`src/rtl/fp16_pkg.sv`:
```
// Shared fp16 constants, result flag positions and the divide sequencer state type.
package fp16_pkg;

    localparam logic [15:0] FP16_QNAN    = 16'h7E00;
    localparam logic [4:0]  FP16_EXP_MAX = 5'h1F;

    localparam int FLAG_DZ = 0;
    localparam int FLAG_TO = 1;

    typedef enum logic [2:0] {
        IDLE   = 3'd0,
        ISSUE  = 3'd1,
        WAIT   = 3'd2,
        CLEAR  = 3'd3,
        BYPASS = 3'd4
    } div_seq_state_t;

    // Signed infinity with the given sign bit.
    function automatic logic [15:0] fp16_inf(input logic sign);
        return {sign, FP16_EXP_MAX, 10'h000};
    endfunction

endpackage

```
`src/rtl/fp16_result_fifo.sv`:
```
// Generic synchronous FIFO holding {flags, result} entries for the divide sequencer.
module fp16_result_fifo #(
    parameter int DEPTH = 4
) (
    input  logic        clk,
    input  logic        reset_b,
    input  logic        push,
    input  logic [17:0] push_data,
    input  logic        pop,
    output logic [17:0] head,
    output logic        full,
    output logic        not_empty
);

    localparam int PW = $clog2(DEPTH);
    localparam int CW = PW + 1;

    logic [17:0]   mem_q [DEPTH];
    logic [17:0]   mem_d [DEPTH];
    logic [PW-1:0] wr_ptr_q, wr_ptr_d;
    logic [PW-1:0] rd_ptr_q, rd_ptr_d;
    logic [CW-1:0] count_q, count_d;
    logic          push_ok;
    logic          pop_ok;

    assign full      = (count_q == CW'(DEPTH));
    assign not_empty = (count_q != '0);
    assign head      = mem_q[rd_ptr_q];

    // Next-state for storage, pointers (wrap naturally, DEPTH is a power of two) and occupancy.
    always_comb begin
        mem_d    = mem_q;
        wr_ptr_d = wr_ptr_q;
        rd_ptr_d = rd_ptr_q;
        count_d  = count_q;
        push_ok  = push && !full;
        pop_ok   = pop && not_empty;
        if (push_ok) begin
            mem_d[wr_ptr_q] = push_data;
            wr_ptr_d        = wr_ptr_q + PW'(1);
        end
        if (pop_ok) begin
            rd_ptr_d = rd_ptr_q + PW'(1);
        end
        case ({push_ok, pop_ok})
            2'b10:   count_d = count_q + CW'(1);
            2'b01:   count_d = count_q - CW'(1);
            default: count_d = count_q;
        endcase
    end

    // Pointer and occupancy registers; reset empties the FIFO.
    always_ff @(posedge clk) begin
        if (!reset_b) begin
            wr_ptr_q <= '0;
            rd_ptr_q <= '0;
            count_q  <= '0;
        end else begin
            wr_ptr_q <= wr_ptr_d;
            rd_ptr_q <= rd_ptr_d;
            count_q  <= count_d;
        end
    end

    // Entry storage; contents are only meaningful below the occupancy count.
    always_ff @(posedge clk) begin
        mem_q <= mem_d;
    end

endmodule

```
`src/rtl/fp16_div_sequencer.sv`:
```
// Sequences one fp16 divide at a time through an external divider, short-circuits
// zero divisors, aborts stuck divides after TIMEOUT wait cycles, and queues results.
module fp16_div_sequencer
    import fp16_pkg::*;
#(
    parameter int DEPTH   = 4,
    parameter int TIMEOUT = 64
) (
    input  logic        clk,
    input  logic        reset_b,
    input  logic        in_valid,
    output logic        in_ready,
    input  logic [15:0] in_a,
    input  logic [15:0] in_b,
    output logic [15:0] div_a,
    output logic [15:0] div_b,
    output logic        div_start,
    output logic        div_clear,
    input  logic        div_valid,
    input  logic [15:0] div_result,
    output logic        out_valid,
    input  logic        out_ready,
    output logic [15:0] out_result,
    output logic [1:0]  out_flags
);

    localparam int            CW       = (TIMEOUT > 1) ? $clog2(TIMEOUT) : 1;
    localparam logic [CW-1:0] CNT_LAST = CW'(TIMEOUT - 1);
    localparam logic [1:0]    FLAGS_DZ = 2'(1 << FLAG_DZ);
    localparam logic [1:0]    FLAGS_TO = 2'(1 << FLAG_TO);

    div_seq_state_t state_q, state_d;
    logic [15:0]    a_q, a_d;
    logic [15:0]    b_q, b_d;
    logic [15:0]    res_q, res_d;
    logic [1:0]     flg_q, flg_d;
    logic [CW-1:0]  cnt_q, cnt_d;

    logic           fifo_push;
    logic [17:0]    fifo_push_data;
    logic [17:0]    fifo_head;
    logic           fifo_full;
    logic           fifo_not_empty;
    logic           accept;

    assign in_ready   = reset_b && (state_q == IDLE) && !fifo_full;
    assign accept     = in_valid && in_ready;
    assign div_a      = a_q;
    assign div_b      = b_q;
    assign div_start  = (state_q == ISSUE);
    assign div_clear  = (state_q == CLEAR);
    assign out_valid  = fifo_not_empty;
    assign out_result = fifo_head[15:0];
    assign out_flags  = fifo_head[17:16];

    // Next-state, operand latch, result capture and FIFO push decode.
    always_comb begin
        state_d        = state_q;
        a_d            = a_q;
        b_d            = b_q;
        res_d          = res_q;
        flg_d          = flg_q;
        cnt_d          = cnt_q;
        fifo_push      = 1'b0;
        fifo_push_data = {flg_q, res_q};
        case (state_q)
            IDLE: begin
                if (accept) begin
                    a_d     = in_a;
                    b_d     = in_b;
                    state_d = (in_b[14:0] == 15'h0) ? BYPASS : ISSUE;
                end
            end
            ISSUE: begin
                cnt_d   = '0;
                state_d = WAIT;
            end
            WAIT: begin
                if (div_valid) begin
                    res_d   = div_result;
                    flg_d   = 2'b00;
                    state_d = CLEAR;
                end else if (cnt_q == CNT_LAST) begin
                    res_d   = FP16_QNAN;
                    flg_d   = FLAGS_TO;
                    state_d = CLEAR;
                end else begin
                    cnt_d = cnt_q + CW'(1);
                end
            end
            CLEAR: begin
                fifo_push = 1'b1;
                state_d   = IDLE;
            end
            BYPASS: begin
                // 0/0 is NaN; anything else over zero is infinity signed by the operand signs.
                fifo_push = 1'b1;
                if (a_q[14:0] == 15'h0) begin
                    fifo_push_data = {FLAGS_DZ, FP16_QNAN};
                end else begin
                    fifo_push_data = {FLAGS_DZ, fp16_inf(a_q[15] ^ b_q[15])};
                end
                state_d = IDLE;
            end
            default: begin
                state_d = IDLE;
            end
        endcase
    end

    // State and datapath registers; reset drops any in-flight operation.
    always_ff @(posedge clk) begin
        if (!reset_b) begin
            state_q <= IDLE;
            a_q     <= 16'h0000;
            b_q     <= 16'h0000;
            res_q   <= 16'h0000;
            flg_q   <= 2'b00;
            cnt_q   <= '0;
        end else begin
            state_q <= state_d;
            a_q     <= a_d;
            b_q     <= b_d;
            res_q   <= res_d;
            flg_q   <= flg_d;
            cnt_q   <= cnt_d;
        end
    end

    fp16_result_fifo #(
        .DEPTH(DEPTH)
    ) u_fifo (
        .clk       (clk),
        .reset_b   (reset_b),
        .push      (fifo_push),
        .push_data (fifo_push_data),
        .pop       (out_valid && out_ready),
        .head      (fifo_head),
        .full      (fifo_full),
        .not_empty (fifo_not_empty)
    );

endmodule

```
`config.mk`:
```
export PLATFORM = ihp-sg13g2
export DESIGN_NAME = fp16_div_sequencer
export DESIGN_NICKNAME = d
export VERILOG_FILES = /design/src/rtl/fp16_pkg.sv /design/src/rtl/fp16_result_fifo.sv /design/src/rtl/fp16_div_sequencer.sv
export SDC_FILE = /design/constraint.sdc
export NUM_CORES = 1
export LEC_CHECK = 0
export ABC_AREA = 1
export BUFFER_PORTS_ARGS = -buffer_cell sg13g2_buf_2
export CORE_ASPECT_RATIO = 1.25
export CORE_MARGIN = 17
export CORE_UTILIZATION = 45
export CTS_BUF_LIST = sg13g2_buf_2 sg13g2_buf_4 sg13g2_buf_8
export CTS_CLUSTER_DIAMETER = 200
export CTS_CLUSTER_SIZE = 8
export DETAILED_ROUTE_END_ITERATION = 10
export PLACE_DENSITY = 0.77
export SYNTH_ARGS = -nofsm -noshare
export SYNTH_HDL_FRONTEND = slang
export SYNTH_HIERARCHICAL = 1
export SYNTH_SLANG_ARGS = --single-unit
```
`constraint.sdc`:
```
create_clock -name clk -period 2.53 [get_ports clk]
set_input_delay 0 -clock clk [delete_from_list [all_inputs] [get_ports clk]]
set_output_delay 0 -clock clk [all_outputs]
set_load 0.005 [all_outputs]
```
Word-level counts from Yosys, hierarchy flattened

Cells that the tools add are included.

Register bits after elaboration: 138
Latch bits: 0
Bits in writable memories: 0
Bits in read-only memories: 0
Bits of input ports: 53
Output and inout port bits: 54
Logic and storage cells: 78
Memories kept: 0

$add $sub $neg: 5
Multiply operators: 0
Divide/modulo/power cells: 0
$lt $le $gt $ge: 3
Eq/ne operators: 12
Shift-type cells: 0
Mux-type cells: 22
Bitwise operators: 3
Reduce and logical (&&, ||, !) cells: 20

Operator list:

| kind                                           | number |
|---|---|
| bitwise mux 72 bit                             | 1 |
| 2-to-1 mux 18 bit                              | 4 |
| 2-to-1 mux 16 bit                              | 3 |
| binary-select mux 18 bit (select 2 bit)        | 1 |
| demux 18 bit (select 2 bit)                    | 1 |
| logical NOT 15 bit                             | 2 |
| 2-to-1 mux 3 bit                               | 4 |
| 2-to-1 mux 6 bit                               | 2 |
| one-hot mux 6 bit (2 select lines)             | 1 |
| one-hot mux 3 bit (3 select lines)             | 1 |
| logical AND 1 bit                              | 7 |
| adder 6 x 1 -> 6 bit (second input constant)   | 1 |
| == test 3 x 2 -> 1 bit (second input constant) | 2 |
| == test 3 bit (second input constant)          | 2 |
| == test 6 bit (second input constant)          | 1 |
| >= comparator 3 bit (second input constant)    | 2 |
| != test 2 bit (second input constant)          | 3 |
| NOT 2 -> 3 bit                                 | 2 |
| one-hot mux 3 bit (2 select lines)             | 1 |
| AND reduction 2 bit                            | 3 |
| nonzero test 2 bit                             | 3 |
| adder 2 x 1 -> 2 bit (second input constant)   | 2 |
| 2-to-1 mux 2 bit                               | 2 |
| adder 3 x 1 -> 3 bit (second input constant)   | 1 |
| 13 further kinds                               | 13 |

Longest topological paths before layout

Gate-level depths: netlist (run 1).

Depth in word-level cells: 6
Gate-level depth with buffers: 10
Mapped depth without buffers: 10

Cells and area by module

The synthesis (run 1) kept the hierarchy.

Modules (own cells, without submodules):

| module             | times used | cells each | area an instance (µm²) | seq. area each (µm²) |
|---|---|---|---|---|
| fp16_result_fifo   | 1          | 412        | 6875.9                 | 3870.1 |
| fp16_div_sequencer | 1          | 325        | 5080.3                 | 2841.4 |

Worst setup path before layout (run 1)

No wires, ideal clock.

Path kind: register to register
Start: register state_q[0]
End: register u_fifo/mem_q[25] in the netlist's numbering
Library setup time: 0.127 ns
Arrival: 0.985 ns
Data required time: 2.403 ns
Setup slack: 1.418 ns
Stages on the path, launching flop included: 10
Path buffers: 2
Period minus slack after synthesis: 1.112 ns
Cells stage by stage: dfrbpq_1 > nor2_2 > nand2_1 > o21ai_1 > inv_1 > a21oi_2 > nand3_1 > buf_4 > buf_4 > o21ai_1

Longest elaborated chain between the ends: 4
Elaborated cells on any way between the ends: 7
Those cells by class: 2 x eq/ne; 3 x mux; 2 x reduce/logical

Ends and longest elaborated chain:

| item                                                           | RTL line                  | RTL |
|---|---|---|
| from (decl)                                                    | fp16_div_sequencer.sv:32  | `div_seq_state_t state_q, state_d;` |
| from (signal assigned)                                         | fp16_div_sequencer.sv:121 | `state_q <= state_d;` |
| == test 3 x 2 -> 1 bit / == test 3 bit (equally long branches) | fp16_div_sequencer.sv:66  | `case (state_q)` |
| OR reduction 2 bit (no line) (*)                               | --                        |  |
| 2-to-1 mux 1 bit (*)                                           | fp16_div_sequencer.sv:66  |  |
| via fifo_push                                                  | fp16_div_sequencer.sv:39  | `logic fifo_push;` |
| logical AND 1 bit (*)                                          | fp16_result_fifo.sv:36    | `push_ok = push && !full;` |
| to (signal assigned)                                           | fp16_result_fifo.sv:67    | `mem_q <= mem_d;` |
| to (decl)                                                      | fp16_result_fifo.sv:18    | `logic [17:0] mem_q [DEPTH];` |

The timed path passes the listed nets; every way through them passes the cells marked *.
A chain may end at the register's enable or synchronous reset.

Worst setup path after layout (run 1)

Start: register state_q[0]
End: register u_fifo/mem_q[62] in the netlist's numbering

Same word-level chain as after synthesis.

==> summary by stage, run 1 <==
Synthesis
The cell count after synthesis came out at 737. In the synthesized netlist, the cells that appear most often are 156 x sg13g2_nand2_1, 137 x sg13g2_dfrbpq_1, 112 x sg13g2_o21ai_1. sg13g2_nand2_1 is the most common cell in the netlist. Ranked by total cell area, the synthesized netlist is headed by sg13g2_dfrbpq_1 56%, sg13g2_nand2_1 9.5%, sg13g2_o21ai_1 8.5%. sg13g2_dfrbpq_1 takes more of the synthesized area than any other cell. Averaged over all synthesized cells, the footprint is around 16 µm².

The most used flip-flop cell after synthesis is sg13g2_dfrbpq_1. During synthesis, Yosys emitted a total of 4 warnings. The register area share after synthesis is 0.561. The unique cell type count in the Yosys netlist is 29. The total standard cell area after synthesis is ~12,000 µm².

The area fraction of the dominant cell type after synthesis is 0.561. The count of state elements after synthesis is 137.

Status
The flow ran to the end, but the final reports show violations. The checks that failed: fanout limit.

Pwr
Cell internal power was estimated by the tool at 4.98 mW. Of the total power, the share spent switching nets is 0.198. The relative contribution of the clock network to total power is 0.342.

Power spread over the standard cell area amounts to 396 nW/µm². IR analysis of the VDD net gives a maximum drop of 9.68 mV. In this run the static leakage power is 739 nW. The share of total power dissipated in sequential elements is 0.536. The share of power burned in combinational logic is 0.122. The analysis attributes to net switching a power of 1.23 mW.

Layout
The number of fill cells in the layout is 1,319. The area growth from synthesis to layout is 31.2%. In the final layout, the share of cells above drive strength 1 is 0.165.

Summing all non-filler instances in the final layout gives an area of 15,700 µm². The number of nets in the layout is ~1,100. The number of antenna diodes in the final layout is 0.

Summing all multi-input logic gate instances after layout gives 4060 µm². Registers take 6710 µm². After the flow finishes, the layout carries non-filler instances totaling approximately 1,100.

STA
In this run the tightest slew margin relative to its limit is 0.889. The number of max-fanout violations in the final report came to 1. Setup repair after global routing left no endpoint under its margin. The routed design could run at a clock period as short as 1.60 ns. The worst setup skew after layout is approximately 0.0099 ns. The transition time of the tightest slew-check pin is 0.277 ns. The maximum clock rate is 625 MHz. The post-route fraction of the period consumed by the critical path is 0.632. The final count of hold timing violations is 0. The final worst slack is 0.931 ns. The final-report max-slew violation count is 0. Setup violations remaining at the end of the flow were counted as 0. Setup total negative slack on the finished layout was measured at 0 ns.

Placement
The wire-length estimate of the detail-placed layout is about 17 mm. The post-place setup slack is 0.907 ns. The count of buffers added on input and output ports is roughly 110.

The congestion estimate from routability-driven global placement came to 0.570. The post-placement cell count is about 1,000. After detailed placement, the total cell area comes to 13,600 µm².

Drt
The count of nets left with antenna violations after detail routing is 0. The via count normalized by instance count is 5.28. For this block, the initial DRC count from the detailed router was approximately 300. The routed length on Metal2 is 12.9 mm. Dividing the detail-routed wire length by the instance count gives between 20 and 25 µm. The sum of routed wire length over all layers is 23.3 mm. Detailed routing placed a total of 599 µm of wire on Metal4. Summed over all nets, wire length on Metal3 after detailed routing comes to 9.80 mm. After detailed routing, the number of remaining DRC violations is 0. The detailed-routing iteration count for the pre-antenna-repair pass is 4. The total vias in the final route is 5,819.

Critical path
The worst stage delay on the critical path is 0.25 ns. For the worst flop-to-flop path, the logic depth is 9. The buffer and inverter count on the worst path is 3. At the worst endpoint, the required time is 2.69 ns. The worst register-to-register path begins at state_q[0]$_SDFFE_PN0P_.

Setup slack on the worst reg-to-reg path comes out at 0.93 ns. The nature of the critical path endpoint is a flop. The critical path goes through nor2_2, nand2_1, o21ai_1, inv_1, a21oi_2, nand3_1, buf_1, buf_1, o21ai_1. For the worst setup path, the data arrival time is between 1.5 and 2 ns. The type of the worst setup path is flop to flop. The worst-path cell with the longest stage delay is sg13g2_nand3_1. The category of cells accounting for the largest share of critical-path delay is simple AND/OR/NAND/NOR gates. In this run the worst path has a maximum fanout of 8. The kind of start point of the critical path is a flop.

The endpoint of the most critical register-to-register path is u_fifo/mem_q[62]$_DFFE_PP_.

Global routing
The sum of overflow across all layers after global routing is 0. The wire length of the first global-routing pass is 37.4 mm. The number of global-route vias before repair is 5,945.

Entering global routing, the biggest net connects 17 pins. The initial antenna violation count was 0. The global router's overall resource usage is 0.0818.

Clock network
The clock-pin slew of the registers on the worst-case setup and hold paths is 0.03 ns. The clock sink count is 137. The H-tree generated during clock tree synthesis spans 5 levels. In this run, post-CTS repair resized a total of 0 instances. Clock latency on the worst-skew pair, taken at its later pin, is ~0.30 ns. The clock passes through at most 3 buffers. Post-CTS timing repair inserted 0 buffers for setup.

The buffer cell driving the clock tree root is sg13g2_buf_8. The number of buffers created by CTS is 49. TritonCTS built the clock tree.

Min path
The worst hold path begins at in_valid. The terminating pin of the worst hold path is div_a[10]$_SDFFE_PN0P_. The cell depth of the worst min-delay path is 3. The tightest min-delay check is of the input port to flop type.

Die
The well-tap cell count is 0. The effective utilization at floorplan is 0.463. In this run the core area contains 47 standard-cell rows. The overall die height is 216 µm. In this run the horizontal extent of the chip is roughly 180 µm. The core area is 25,800 µm². The area of the die is 38,900 µm². During I/O placement, the number of pins put on the boundary was 107.

Run
Max-cap violations in this run came to 0.
## worst min-delay path, delay by kind of cell
| kind | cells | cell delay (ns) |
|---|---|---|
| and+or+nand+nor | 1 | 0.14 |
| buffers and inverters | 1 | 0.06 |
| AOI/OAI and AO/OA | 1 | 0.10 |
## sequential cells by signal, summed over array words and instances, names as in the netlist
| name | flops |
|---|---|
| state_q | 3 |
| div_a | 16 |
| u_fifo/count_q | 3 |
| u_fifo/mem_q | 72 |
| res_q | 16 |
| u_fifo/wr_ptr_q | 2 |
| div_b | 16 |
| cnt_q | 6 |
| u_fifo/rd_ptr_q | 2 |
| flg_q | 1 |
## through the flow
stage | power, mW | hold WS [ns] | utilization
after global placement | 4.02 | 0.179 | 0.527
after global routing | 6.44 | 0.0278 | 0.607
after detailed placement | 4.04 | 0.181 | 0.527
after CTS | 6.21 | 0.00343 | 0.607
after floorplan | 3.77 | 0.0858 | -
final | 6.20 | 0.0373 | 0.607
## cell usage in the layout (no fill, tap or decap), types with 18 or more instances in the layout
cell / netlist / final
sg13g2_nand2_1: 156 / 156
sg13g2_dfrbpq_1: 137 / 137
sg13g2_tiehi: 2 / 137
sg13g2_o21ai_1: 112 / 112
sg13g2_buf_2: 7 / 106
sg13g2_a21oi_1: 95 / 95
sg13g2_inv_1: 82 / 91
sg13g2_buf_1: 16 / 58
sg13g2_dlygate4sd3_1: 0 / 52
sg13g2_buf_8: 9 / 49
sg13g2_a22oi_1: 18 / 18
## worst max path at each step
stage	startpoint	end	slack, ns	depth (start not counted)
after CTS	state_q[0]$_SDFFE_PN0P_	u_fifo/mem_q[62]$_DFFE_PP_	0.90	9
after floorplan	state_q[0]$_SDFFE_PN0P_	u_fifo/mem_q[25]$_DFFE_PP_	1.42	9
after global placement	state_q[0]$_SDFFE_PN0P_	u_fifo/mem_q[64]$_DFFE_PP_	1.03	9
after global routing	state_q[0]$_SDFFE_PN0P_	u_fifo/mem_q[62]$_DFFE_PP_	0.75	9
final	state_q[0]$_SDFFE_PN0P_	u_fifo/mem_q[62]$_DFFE_PP_	0.93	9
after detailed placement	state_q[0]$_SDFFE_PN0P_	u_fifo/mem_q[62]$_DFFE_PP_	0.91	9
## cell type report
type / count / share of cell area
Multi-Input combinational cell: 468 / 0.259
Clock buffer: 49 / 0.0737
Tie cell: 137 / 0.0634
Timing Repair Buffer: 216 / 0.142
Clock inverter: 9 / 0.00312
Inverter: 86 / 0.0305
Sequential cell: 137 / 0.428
## routing by layer
layer	global-route usage	share of wire
Metal2	0.204	0.55
Metal3	0.128	0.42
Metal4	0.000776	0.026
Metal5	0	0.00026
## cell families (layout without fill, tap and decap cells)
family | Yosys count | in the layout | share of synthesized area
AO/OA/AOI/OAI | 226 | 226 | 0.175
XOR/XNOR | 3 | 3 | 0.00364
buffers and inverters | 130 | 360 | 0.0977
flip-flops | 137 | 137 | 0.561
other | 2 | 137 | 0.00121
AND/OR/NAND/NOR | 239 | 239 | 0.161
## power by group through the flow
| stage | registers (mW) | logic (mW) | clock network, mW |
|---|---|---|---|
| floorplan | 3.32 | 0.449 | 0 |
| global placement | 3.34 | 0.682 | 0 |
| detailed placement | 3.35 | 0.695 | 0 |
| CTS | 3.32 | 0.750 | 2.14 |
| global route | 3.34 | 0.850 | 2.25 |
| finish | 3.32 | 0.757 | 2.12 |
## what timing repair did
| item | in CTS | in global routing |
|---|---|---|
| hold buffers | 52 | 0 |
| setup endpoints to repair | 0 | 0 |
| endpoints found under the hold margin | 53 | 0 |
(Power assumes the default switching activity.)
==> inputs of run 2 (changes only) <==
--- a/config.mk
+++ b/config.mk
@@ -5,7 +5,7 @@
 export SDC_FILE = /design/constraint.sdc
 export NUM_CORES = 1
 export LEC_CHECK = 0
-export ABC_AREA = 1
+export ABC_AREA = 0
 export BUFFER_PORTS_ARGS = -buffer_cell sg13g2_buf_2
 export CORE_ASPECT_RATIO = 1.25
 export CORE_MARGIN = 17
@@ -14,7 +14,7 @@
 export CTS_CLUSTER_DIAMETER = 200
 export CTS_CLUSTER_SIZE = 8
 export DETAILED_ROUTE_END_ITERATION = 10
-export PLACE_DENSITY = 0.77
+export PLACE_DENSITY = 0.8
 export SYNTH_ARGS = -nofsm -noshare
 export SYNTH_HDL_FRONTEND = slang
 export SYNTH_HIERARCHICAL = 1
==> constraint.sdc (replaced) <==
create_clock -name clk -period 1.4 [get_ports clk]
set_input_delay 0 -clock clk [delete_from_list [all_inputs] [get_ports clk]]
set_output_delay 0 -clock clk [all_outputs]
set_load 0.005 [all_outputs]
==> run 2 against run 1 <==
  * Synthesized cell count shrank 30%
  * First-iteration DRC count down 36%
  * Register-to-register slack got worse by 0.86 ns
  * Sequential share of layout area fell by 0.45 points
  * Cell count shrank 19%
  * Wire length is 4.0% lower
  * Combinational power is 18% lower
  * The run still ends with fanout limit unresolved
  * Design area up 1.1%
  * Total power up 60%
  * Core utilization rose by 1.3 points
  * Clock power rose by 80%
==> summary by stage, run 2 <==
Critical path
In this run the worst path has a maximum fanout of 8. The worst setup path is launched from a flop. By startpoint and endpoint, the worst setup path is classified as flop to flop. The worst stage delay on the critical path is 0.19 ns. On the critical path, the stage with the largest delay is an instance of sg13g2_dfrbpq_2. The arrival time of data at the critical path endpoint is around 1.5 ns. The nature of the critical path endpoint is a flop.

The dominant cell type by count on the critical path is sg13g2_buf_8. The critical path goes through buf_1, nor3_2, or2_1, o21ai_1, nor3_1, buf_8, buf_8, mux2_1. The required time reported for the critical path endpoint is 1.57 ns.

Min path
The classification of the worst-slack hold path is input port to flop.

Die
The area of the die is about 38,000 µm². The number of rows created at floorplan is 47. The core area is between 20,000 and 30,000 µm². The horizontal die dimension is roughly 180 µm. The die is approximately 210 µm tall. For this configuration, the core starts out at a cell density of 0.460. In this run the count of I/O pins placed on the die edge is 107. The flow inserted 0 tap cells.

Global routing
The Metal3 track demand over resource in global routing is 0.128. The initial antenna violation count came to 0. The total overflow left after global routing is 0. The global routing usage on Metal4 is 0.000349. The routing layer with the top usage in global route is Metal2. The number of global-route vias before repair is approximately 5,000. The Metal2 global-route usage is 0.203. The global router's overall resource usage is 0.0809. The maximum number of pins on one net before global-route repair is 17. The first global-routing pass estimated 35.1 mm of wire.

Clock network
The clock-pin slew of the registers on the worst-case setup and hold paths is about 0.03 ns. Counting along the longest clock path gives a buffer depth of 3. The depth of the CTS H-tree is 5.

For the worst-skew pair, the clock arrives at the later sink with an insertion delay of approximately 0.30 ns. Buffers inserted during clock tree synthesis total 49. The tree is rooted in a sg13g2_buf_8.

The CTS tree is built. The clock sink count is 137.

STA
The final-report max-slew violation count is 0. The transition time of the tightest slew-check pin is ~0.27 ns. Setup repair after global routing could not meet its margin everywhere. Dividing the final minimum period by the clock period gives 0.950. The worst hold slack after final layout is 0.119 ns. The final count of hold timing violations is 0. Across all setup checks in the final design, the least slack found is 0.0694 ns.

For this run, the top clock speed supported by timing is roughly 750 MHz. Clock skew on the completed layout was measured at approximately 0.0076 ns. The time the worst path needs with I/O delays and setup is 1.33 ns. The worst slew margin relative to its limit is 0.891. The number of max-fanout violations in the final report is 1. Setup violations remaining at the end of the flow were counted as 0. Summed over all failing endpoints, the final setup total negative slack is 0 ns.

Placement
During placement, the flow inserted port buffers numbering 106. Counting tap cells, the placed design contains a total of 777 instances. The post-detailed-placement half-perimeter wirelength is roughly 16 mm. The post-place setup slack is approximately 0.096 ns. The placement-stage cell area is 13,800 µm².

Routability-driven placement finished with a final weighted congestion of 0.583.

Pwr
Overall power consumption after layout is estimated at roughly 9.9 mW. The leakage power total is 735 nW. VDD sags by at most 6.29 mV. Power spread over the standard cell area amounts to 627 nW/µm².

Synthesis
Ranked by total cell area, the synthesized netlist is headed by sg13g2_dfrbpq_1 57%, sg13g2_mux2_1 13%, sg13g2_mux4_1 5.8%. The area fraction of the dominant cell type after synthesis is 0.571. Each instance of the synthesized netlist takes up on average between 20 and 25 µm². The count of state elements after synthesis is 137. The number of standard cells after synthesis is 513.

Among all flip-flop cells after synthesis, the most frequent one is sg13g2_dfrbpq_1. By count the netlist is led by 137 x sg13g2_dfrbpq_1, 86 x sg13g2_mux2_1, 35 x sg13g2_and2_1. The register area share after synthesis is 0.571. In the post-synthesis netlist, the cell with the most instances is sg13g2_dfrbpq_1. Yosys printed 4 warnings.

The unique cell type count in the Yosys netlist is 40. The largest area contributor in the synthesized netlist is sg13g2_dfrbpq_1. After synthesis the cells add up to approximately 12,000 µm².

Layout
The register with the most flip-flops in the layout has 72 of them. Relative to the synthesized area, the layout overhead comes to 34.8%. The largest register by flop count is u_fifo/mem_q. Leaving out fill and tap cells, the most frequent cells in the layout are 137 x sg13g2_tiehi, 136 x sg13g2_dfrbpq_1, 116 x sg13g2_buf_2. The count of inserted antenna diode cells is 0. The final design area excluding fillers is 15,900 µm². Leaving out fill and tap cells, the most frequent cell in the layout is sg13g2_tiehi. The post-layout instance count excluding filler cells is 888. The share of cells above drive strength 1 is 0.232. The utilization after layout is 0.620. In the final design database the tool counted 934 nets.

Status
The final reports fail on fanout limit. The run finished, with violations left.

Drt
The final route contains 4,720 vias. The detailed-routing iteration count for the pre-antenna-repair pass is 7. The count of nets left with antenna violations after detail routing is 0. The post-detailed-route DRC marker count is 0. The final layout contains routed wiring with a total length of 22.4 mm. The via count normalized by instance count is 5.32.

The first-iteration detailed-routing DRC count is 188. The average wire length per cell after detail routing is 25.2 µm.

Run
The number of max-cap violations is 0.
-- run 2: layout make-up --
type / count / area, µm²
clock buffers: 49 / 1160
multi-input cells: 314 / 4440
repair buffers: 209 / 2320
tie cells: 137 / 994
inverters: 33 / 183
flip-flops and latches: 137 / 6710
clock inverters: 9 / 49.0
fillers: 1193 / 9730
-- run 2: what timing repair did --
| item | in CTS | in global routing |
|---|---|---|
| hold endpoints to repair | 52 | 0 |
| setup buffers | 0 | 1 |
| hold buffers | 52 | 0 |
| resized for setup | 0 | 2 |
| setup endpoints to repair | 0 | 23 |
-- run 2: kinds of logic after synthesis --
family | share of synthesized area
simple gates | 0.106
compound gates | 0.0427
buf+inv | 0.0515
xor+xnor | 0.00617
flops | 0.571
mux | 0.222
other cells | 0.00123
-- run 2: report_power, final --
part           internal, mW  switching (mW)  total [mW]
registers              5.46          0.0462        5.51
clock network          2.57            1.24        3.81
logic                 0.342           0.281       0.623
-- run 2: final timing paths --
kind | slack [ns] | cells after the start | start | endpoint
worst min-delay path | 0.12 | 5 | out_ready | u_fifo/rd_ptr_q[1]$_SDFFE_PN0P_
worst max-delay path | 0.07 | 8 | state_q[0]$_SDFFE_PN0P_ | u_fifo/mem_q[54]$_DFFE_PP_
worst max register to register | 0.07 | 8 | state_q[0]$_SDFFE_PN0P_ | u_fifo/mem_q[54]$_DFFE_PP_
worst min register to register | 0.28 | 1 | state_q[0]$_SDFFE_PN0P_ | state_q[0]$_SDFFE_PN0P_
-- run 2: metal layers --
metal,wire length (µm),up-vias
Metal3,9840,84
Metal4,603,0
Metal2,12000,2098
Metal5,0,-
Metal1,-,2538
-- run 2: worst max-delay path, delay by kind of cell (launching register included) --
family	cells	cell delay, ns
and+or+nand+nor	3	0.38
muxes	1	0.16
AOI/OAI and AO/OA	1	0.14
buffers and inverters	3	0.33
DFF	1	0.19
